**config.mk**
```make
export PLATFORM = asap7
export DESIGN_NAME = turn_executor
export DESIGN_NICKNAME = d
export VERILOG_FILES = /design/src/rtl/turn_executor.sv
export SDC_FILE = /design/constraint.sdc
export NUM_CORES = 1
export LEC_CHECK = 0
export ABC_AREA = 1
export ABC_CLOCK_PERIOD_IN_PS = 530
export BUFFER_PORTS_ARGS = -buffer_cell BUFx2_ASAP7_75t_R
export CORE_MARGIN = 1
export CORE_UTILIZATION = 50
export CORNER = WC
export DETAILED_ROUTE_END_ITERATION = 16
export MAX_ROUTING_LAYER = M5
export PLACE_DENSITY = 0.69
export SYNTH_ARGS = -nofsm -noshare
export SYNTH_HDL_FRONTEND = slang
export SYNTH_SLANG_ARGS = --single-unit
```
**constraint.sdc**
```tcl
# times in ps, capacitances in fF
create_clock -name clk -period 530 [get_ports clk]
set_clock_uncertainty 10 [all_clocks]
set_input_delay 26.5 -clock clk [delete_from_list [all_inputs] [get_ports clk]]
set_output_delay 26.5 -clock clk [all_outputs]
set_load 5 [all_outputs]
```
**src/rtl/turn_executor.sv**
```systemverilog
// Turn-trigger responder: accepts left/right/back requests and drives timed
// steering levels, holding is_turning through a chassis settle period.
module turn_executor #(
   parameter int unsigned TURN_90_CYCLES  = 450,
   parameter int unsigned TURN_180_CYCLES = 900,
   parameter int unsigned SETTLE_CYCLES   = 25
) (
   input  logic       clk,
   input  logic       rst_n,
   input  logic       enable,
   input  logic       trigger_turn_left,
   input  logic       trigger_turn_right,
   input  logic       trigger_turn_back,
   output logic       turn_left,
   output logic       turn_right,
   output logic       is_turning,
   output logic [1:0] turn_kind
);

   typedef enum logic [1:0] {
      IDLE   = 2'd0,
      TURN   = 2'd1,
      SETTLE = 2'd2
   } state_t;

   localparam logic [1:0] KIND_NONE  = 2'b00;
   localparam logic [1:0] KIND_LEFT  = 2'b01;
   localparam logic [1:0] KIND_RIGHT = 2'b10;
   localparam logic [1:0] KIND_BACK  = 2'b11;

   state_t      r_state;
   state_t      w_state_nxt;
   logic [31:0] r_cnt;
   logic [31:0] w_cnt_nxt;
   logic [31:0] w_len_m1;
   logic [1:0]  r_kind;
   logic [1:0]  w_kind_nxt;
   logic        r_armed;
   logic        w_armed_nxt;
   logic        w_any_trig;

   assign w_any_trig = trigger_turn_left | trigger_turn_right | trigger_turn_back;
   assign w_len_m1   = (r_kind == KIND_BACK) ? 32'(TURN_180_CYCLES - 1)
                                             : 32'(TURN_90_CYCLES - 1);

   // Triggers are levels held well past turn acceptance; armed only re-sets
   // once every trigger has been seen low, so one held request = one turn.
   always_comb begin
      w_state_nxt = r_state;
      w_cnt_nxt   = r_cnt + 32'd1;
      w_kind_nxt  = r_kind;
      w_armed_nxt = r_armed;
      if (!w_any_trig) begin
         w_armed_nxt = 1'b1;
      end
      if (!enable) begin
         w_state_nxt = IDLE;
         w_cnt_nxt   = '0;
         w_kind_nxt  = KIND_NONE;
         w_armed_nxt = r_armed;
      end else begin
         case (r_state)
            IDLE: begin
               w_cnt_nxt = '0;
               if (r_armed && w_any_trig) begin
                  w_state_nxt = TURN;
                  w_armed_nxt = 1'b0;
                  if (trigger_turn_back)      w_kind_nxt = KIND_BACK;
                  else if (trigger_turn_left) w_kind_nxt = KIND_LEFT;
                  else                        w_kind_nxt = KIND_RIGHT;
               end
            end
            TURN: begin
               if (r_cnt == w_len_m1) begin
                  w_state_nxt = SETTLE;
                  w_cnt_nxt   = '0;
               end
            end
            SETTLE: begin
               if (r_cnt == 32'(SETTLE_CYCLES - 1)) begin
                  w_state_nxt = IDLE;
                  w_cnt_nxt   = '0;
                  w_kind_nxt  = KIND_NONE;
               end
            end
            default: begin
               w_state_nxt = IDLE;
               w_cnt_nxt   = '0;
               w_kind_nxt  = KIND_NONE;
            end
         endcase
      end
   end

   // Outputs are registered from the next-state decode so they change on the
   // same edge as the state they describe.
   always_ff @(posedge clk or negedge rst_n) begin
      if (!rst_n) begin
         r_state    <= IDLE;
         r_cnt      <= '0;
         r_kind     <= KIND_NONE;
         r_armed    <= 1'b1;
         turn_left  <= 1'b0;
         turn_right <= 1'b0;
         is_turning <= 1'b0;
      end else begin
         r_state    <= w_state_nxt;
         r_cnt      <= w_cnt_nxt;
         r_kind     <= w_kind_nxt;
         r_armed    <= w_armed_nxt;
         turn_left  <= (w_state_nxt == TURN) && w_kind_nxt[0];
         turn_right <= (w_state_nxt == TURN) && (w_kind_nxt == KIND_RIGHT);
         is_turning <= (w_state_nxt != IDLE);
      end
   end

   assign turn_kind = r_kind;

endmodule

```
==> results.ini, run 1 <==
[run_status]
status=finished clean

[setup_path]
path_delay_family=simple AND/OR/NAND/NOR gates
rrSetupSlack_ps=40
cp_cell_sequence=NAND2x1, NOR2x1, NAND2x1, NOR2x1, NAND2x1, OAI21x1, AOI21x1, BUFx3, AND3x4
crit_path_start_kind=flop
crit_top_cell=NAND2x1
worst_ep_required_time_ps=576
reg2reg_from=r_cnt[2]$_DFF_PN0_
critPathBufInv=1
slowest_delay_ps=134
crit_arrival_ps=536
crit_path_top_delay_cell=DFFASRHQNx1
worst-setup-path-type=flop to flop
reg2regPathDepth=9
critPathCaptureType=flop
crit_fanout=20
worstReg2RegEnd=r_cnt[19]$_DFF_PN0_

[sta]
finalMaxSlewViolations=0
min_period_ps=490
fmax_mhz=2040
worst_pin_slew_ps=207
rsz0062_at_grt=no
max-slew-margin-rel_pct=35.5
tns_ps=0
worst_slack_ps=39.9
hold_viol_final=0
setup_viol=0
whs_ps=5.22
finalCritPeriodShare_pct=92.5

[detailed_routing]
m4WireLength_um=32
wl_m2_um=260
dr.pass1.iters=4
wl_per_cell_um=1.44
routed-wl-m3_um=304
drcViolationCount=0
ant_nets=0
wl_um=609
vias_per_cell=5.75
drtIter0Drc=37
vias=2439

[clock_tree]
clock_sinks=40
htree_levels=2
cts_buffers=5
clk_pin_slew_worst_paths_ps=62
cts_resized=0
cts_root_buffer=BUFx2
cts_buffer_depth=2
worstSkewPairLatency_ps=83
cts_tree=built

[die]
io_pins=11
die_x_um=11.0
core_um2=77.0
die_height_um=11.0
initial_core_util_pct=52.3
rows=32
dieArea_um2=120

[finish]
fin_area_um2=46.0
drive_above_1_share_pct=26.7
finalNetCount=365
fill_cells=426
area_delta_synth_final_pct=14.1
multi_input_area_um2=22.4
ff_latch_area_um2=15.2
diodes=0

[synthesis]
synthCells=291
synth_cell_type_count=33
synth-warning-count=1
synth_seq_cells=40
synthesis.area_um2=40.3
syn_avg_cell_area_um2=0.138
yosysSeqAreaShare_pct=37.6

[placement]
port_buffers=10
dpl_cell_area_um2=44.5
pre_cts_ws_ps=48.6
gp_congestion=0.593
hpwlAfterDp_um=462

[pwr]
vdd_drop_max_uv=956
p_per_area_nw_per_um2=1980
p_leak_uw=0.498
p_total_uw=91.1

[hold_path]
hold_class=primary input to flop
min_from=trigger_turn_left
hold_depth=4
whs_endpoint=r_armed$_DFFE_PN1P_

[global_route]
grt_pass1_wl_um=1060
grt_use_total_pct=8.63
gr-total-overflow=0
grt_max_degree=30
grt_pass1_vias=2380

[flow_run]
maxCapViolations=0

## cell type report
cell class / count / area share (%)
tap: 64 / 4.06
multi-input combinational: 198 / 48.7
tie: 40 / 3.81
clock buffer: 6 / 1.24
sequential: 40 / 33.0
clock inverter: 2 / 0.349
inverter: 47 / 4.60
timing repair buffer: 27 / 4.31
## worst min-delay path, stage by stage
cell and delay (ps):
BUFx2 22, NOR2x1 18, AO32x1 39, BUFx2 27
## sequential cells by signal (all words and copies together), names as in the netlist
signal / flops
is_turning: 1
turn_right: 1
r_cnt: 32
turn_left: 1
r_armed: 1
r_state: 2
turn_kind: 2
## layout by cell type (no fill, tap or decap), drive strengths merged, types with 3 or more instances in the layout
cell,netlist,final
AOI21,9,9
BUF,5,33
AO21,5,5
INV,47,49
OAI21,9,9
NOR3,5,5
XOR2,8,8
AND3,24,24
NAND3,8,8
AND2,22,22
OR3,3,3
NOR2,42,42
TIEHI,1,40
DFFASRHQN,40,40
AND4,3,3
NAND2,49,49
OR2,3,3
## how the worst max path moves through the flow
stage                                  start                  end  slack [ps]  depth (start not counted)
after floorplan           r_cnt[2]$_DFF_PN0_   r_cnt[5]$_DFF_PN0_          75                          9
after global placement    r_cnt[2]$_DFF_PN0_   r_cnt[5]$_DFF_PN0_          54                          9
after detailed placement  r_cnt[2]$_DFF_PN0_  r_cnt[19]$_DFF_PN0_          49                          9
after CTS                 r_cnt[2]$_DFF_PN0_  r_cnt[19]$_DFF_PN0_          38                          9
after global routing      r_cnt[2]$_DFF_PN0_  r_cnt[19]$_DFF_PN0_          17                          9
final                     r_cnt[2]$_DFF_PN0_  r_cnt[19]$_DFF_PN0_          40                          9
## metrics by stage
| stage | instances | util, % |
|---|---|---|
| 2_1_floorplan | 330 | - |
| 3_3_place_gp | 406 | 57.8 |
| 3_5_place_dp | 406 | 57.8 |
| 4_1_cts | 424 | 59.7 |
| 5_1_grt | 424 | 59.7 |
| 6_report | 424 | 59.7 |
## repair_timing
item | CTS | global route
setup buffers | 0 | 0
hold endpoints to repair | 37 | 0
hold buffers | 10 | 0
## kinds of logic (layout without fill, tap and decap cells)
family                 after synthesis  after routing  synth area share [%]
XOR/XNOR                            10             10                  3.98
other                                1             40                 0.109
AO/OA/AOI/OAI                       28             28                  7.82
AND/OR/NAND/NOR                    160            160                  43.7
buffers and inverters               52             82                  6.73
flip-flops                          40             40                  37.6
## per-layer routing
layer	GRT usage, %	vias up	part of all wire, %
M2	16.0	1365	43
M6	-	0	0
M5	1.61	0	2.0
M1	-	992	-
M3	13.2	65	50
M4	1.55	17	5.3
M7	-	-	0
## synthesized netlist by cell type (all sizes together)
library cell / instances / share of area, %
OAI21: 9 / 2.6
OAI22: 1 / 0.36
DFFASRHQN: 40 / 38
AOI22: 1 / 0.36
NOR3: 5 / 2.3
OR2: 3 / 0.65
AO21: 5 / 1.1
AOI21: 9 / 2.6
AND2: 22 / 5.8
OR3: 3 / 0.65
AND4: 3 / 0.76
XOR2: 8 / 3.2
NAND3: 8 / 3.8
TIEHI: 1 / 0.11
INV: 47 / 5.2
AO32: 1 / 0.29
OA21: 2 / 0.51
OR4: 1 / 0.25
BUF: 5 / 1.5
NOR2: 42 / 9.3
AND3: 24 / 9.0
XNOR2: 2 / 0.80
NAND2: 49 / 11
## where the power goes
group	total [µW]	switching [µW]	internal, µW
Combinational	11.7	7.69	3.61
Sequential	39.6	0.563	39.0
Clock	39.8	24.5	15.3
Total	91.1	32.7	57.9
(Power assumes the default switching activity.)
==> inputs of run 2 (changes only) <==
--- a/config.mk
+++ b/config.mk
@@ -14,6 +14,7 @@
 export DETAILED_ROUTE_END_ITERATION = 16
 export MAX_ROUTING_LAYER = M5
 export PLACE_DENSITY = 0.69
+export SKIP_LAST_GASP = 1
 export SYNTH_ARGS = -nofsm -noshare
 export SYNTH_HDL_FRONTEND = slang
 export SYNTH_SLANG_ARGS = --single-unit
==> constraint.sdc (replaced) <==
# times in ps, capacitances in fF
create_clock -name clk -period 530 [get_ports clk]
set_clock_uncertainty 10 [all_clocks]
set_input_delay 106 -clock clk [delete_from_list [all_inputs] [get_ports clk]]
set_output_delay 106 -clock clk [all_outputs]
set_load 5 [all_outputs]
==> run 2 against run 1 <==
Net effect:
- clock power shrank 9.3%
- setup slack better by 11 ps
- flip-flop and latch count unchanged
- utilization fell by 1.2 points
==> results.ini, run 2 (synthesized netlist as in run 1, its figures left out) <==
[run_status]
status=finished clean

[sta]
max-slew-margin-rel_pct=47.0
finalMaxSlewViolations=0
fmax_mhz=2090
rsz0062_at_grt=no
worst_pin_slew_ps=169
setup_viol=0
hold_viol_final=0
min_period_ps=479
tns_ps=0
whs_ps=37.5
finalCritPeriodShare_pct=90.4

[setup_path]
critPathCaptureType=flop
rrSetupSlack_ps=51
startpoint=r_cnt[2]$_DFF_PN0_
crit_fanout=24
reg2reg_from=r_cnt[2]$_DFF_PN0_
crit_arrival_ps=519
worst-setup-path-type=flop to flop
crit_path_start_kind=flop
worstReg2RegEnd=r_cnt[27]$_DFF_PN0_
worst_ep_required_time_ps=570
reg2regPathDepth=10

[global_route]
gr-total-overflow=0
grt_use_total_pct=8.05
grt_pass1_vias=2186
grt_pass1_wl_um=992
grt_max_degree=26

[clock_tree]
worstSkewPairLatency_ps=79
clock_sinks=40
clk_pin_slew_worst_paths_ps=51
cts_buffer_depth=2
postCtsSetupRepairBufs=0
hold_buffers=0
cts_resized=0
htree_levels=2
cts_buffers=5
cts_root_buffer=BUFx2
cts_tree=built

[pwr]
switching_share_pct=33.4
seq_power_share_pct=45.9
p_leak_uw=0.485
vdd_drop_max_uv=836
switchingPower_uw=28.9
p_comb_share_pct=12.4
power.share.clock_pct=41.7
power.internal_uw=57.1
p_per_area_nw_per_um2=1920

[die]
dieArea_um2=120
rows=32
initial_core_util_pct=52.3
io_pins=11
core_um2=77.0
die_height_um=11.0
die_x_um=11.0

[detailed_routing]
drtIter0Drc=13
dr.pass1.iters=3
ant_nets=0
vias_per_cell=5.93
routed-wl-m3_um=273
wl_per_cell_um=1.39
wl_um=569
vias=2430
m4WireLength_um=38
drcViolationCount=0
wl_m2_um=244

[finish]
drive_above_1_share_pct=23.7
largest_register=r_cnt
diodes=0
finalNonFillerCells=410
layout_commonest_cell=NAND2x1
fin_area_um2=45.0
finalNetCount=352
largest_reg_flops=32
area_delta_synth_final_pct=11.7
layout_common_cells=NAND2x1, INVx1, NOR2x1

[placement]
hpwlAfterDp_um=455
gp_congestion=0.563
dpl_cell_area_um2=44.4
placed_cells=403
port_buffers=10

[hold_path]
hold_class=primary input to async pin

[flow_run]
maxCapViolations=0

[run 2: changes by cell type in the layout (fill, tap and decap cells not counted)]
cell	change
BUFx2	-13
BUFx6f	+1
INVx3	-1
INVx4	-1
[run 2: metrics by stage]
stage / total power [µW] / worst slack (ps) / util [%]
finish: 86.4 / 51.0 / 58.5
global route: 89.8 / 22.9 / 58.5
CTS: 87.5 / 45.0 / 58.5
detailed placement: 51.8 / 52.7 / 57.6
global placement: 51.7 / 58.0 / 57.6
floorplan: 48.7 / 75.0 / -
[run 2: worst max-delay path: stages (launching register included)]
cell         delay, ps
DFFASRHQNx1        131
NAND2x1             35
NOR2x1              23
NAND2x1             26
NOR2x1              21
NAND2x1             26
OAI21x1             26
AOI21x1             26
BUFx6f              53
INVx3               43
AOI21x1             27
[run 2: power groups by stage]
stage | logic, µW | clock network [µW] | registers, µW
floorplan | 7.74 | 0 | 41.0
global placement | 10.6 | 0 | 41.0
detailed placement | 10.7 | 0 | 41.1
CTS | 10.7 | 37.1 | 39.7
global route | 11.5 | 38.5 | 39.7
finish | 10.7 | 36.1 | 39.7
[run 2: worst max-delay path by stage]
stage	cells after the start	endpoint	slack (ps)
floorplan	9	r_cnt[5]$_DFF_PN0_	75
global placement	9	r_cnt[15]$_DFF_PN0_	58
detailed placement	9	r_cnt[27]$_DFF_PN0_	53
CTS	10	r_cnt[27]$_DFF_PN0_	45
global route	9	r_cnt[27]$_DFF_PN0_	23
finish	10	r_cnt[27]$_DFF_PN0_	51
[run 2: cell type report]
type,count,area [µm²]
sequential,40,15.2
tap,64,1.87
multi-input combinational,198,22.4
inverter,47,2.11
tie,40,1.75
fill,410,32.0
clock buffer,7,0.642
timing repair buffer,14,1.11
[run 2: layer usage]
layer	up-vias	global-route usage, %	part of all wire, %
M3	85	11.6	48
M7	-	-	0
M6	0	-	0
M5	0	1.68	2.3
M1	965	-	-
M2	1364	15.5	43
M4	16	1.49	6.7
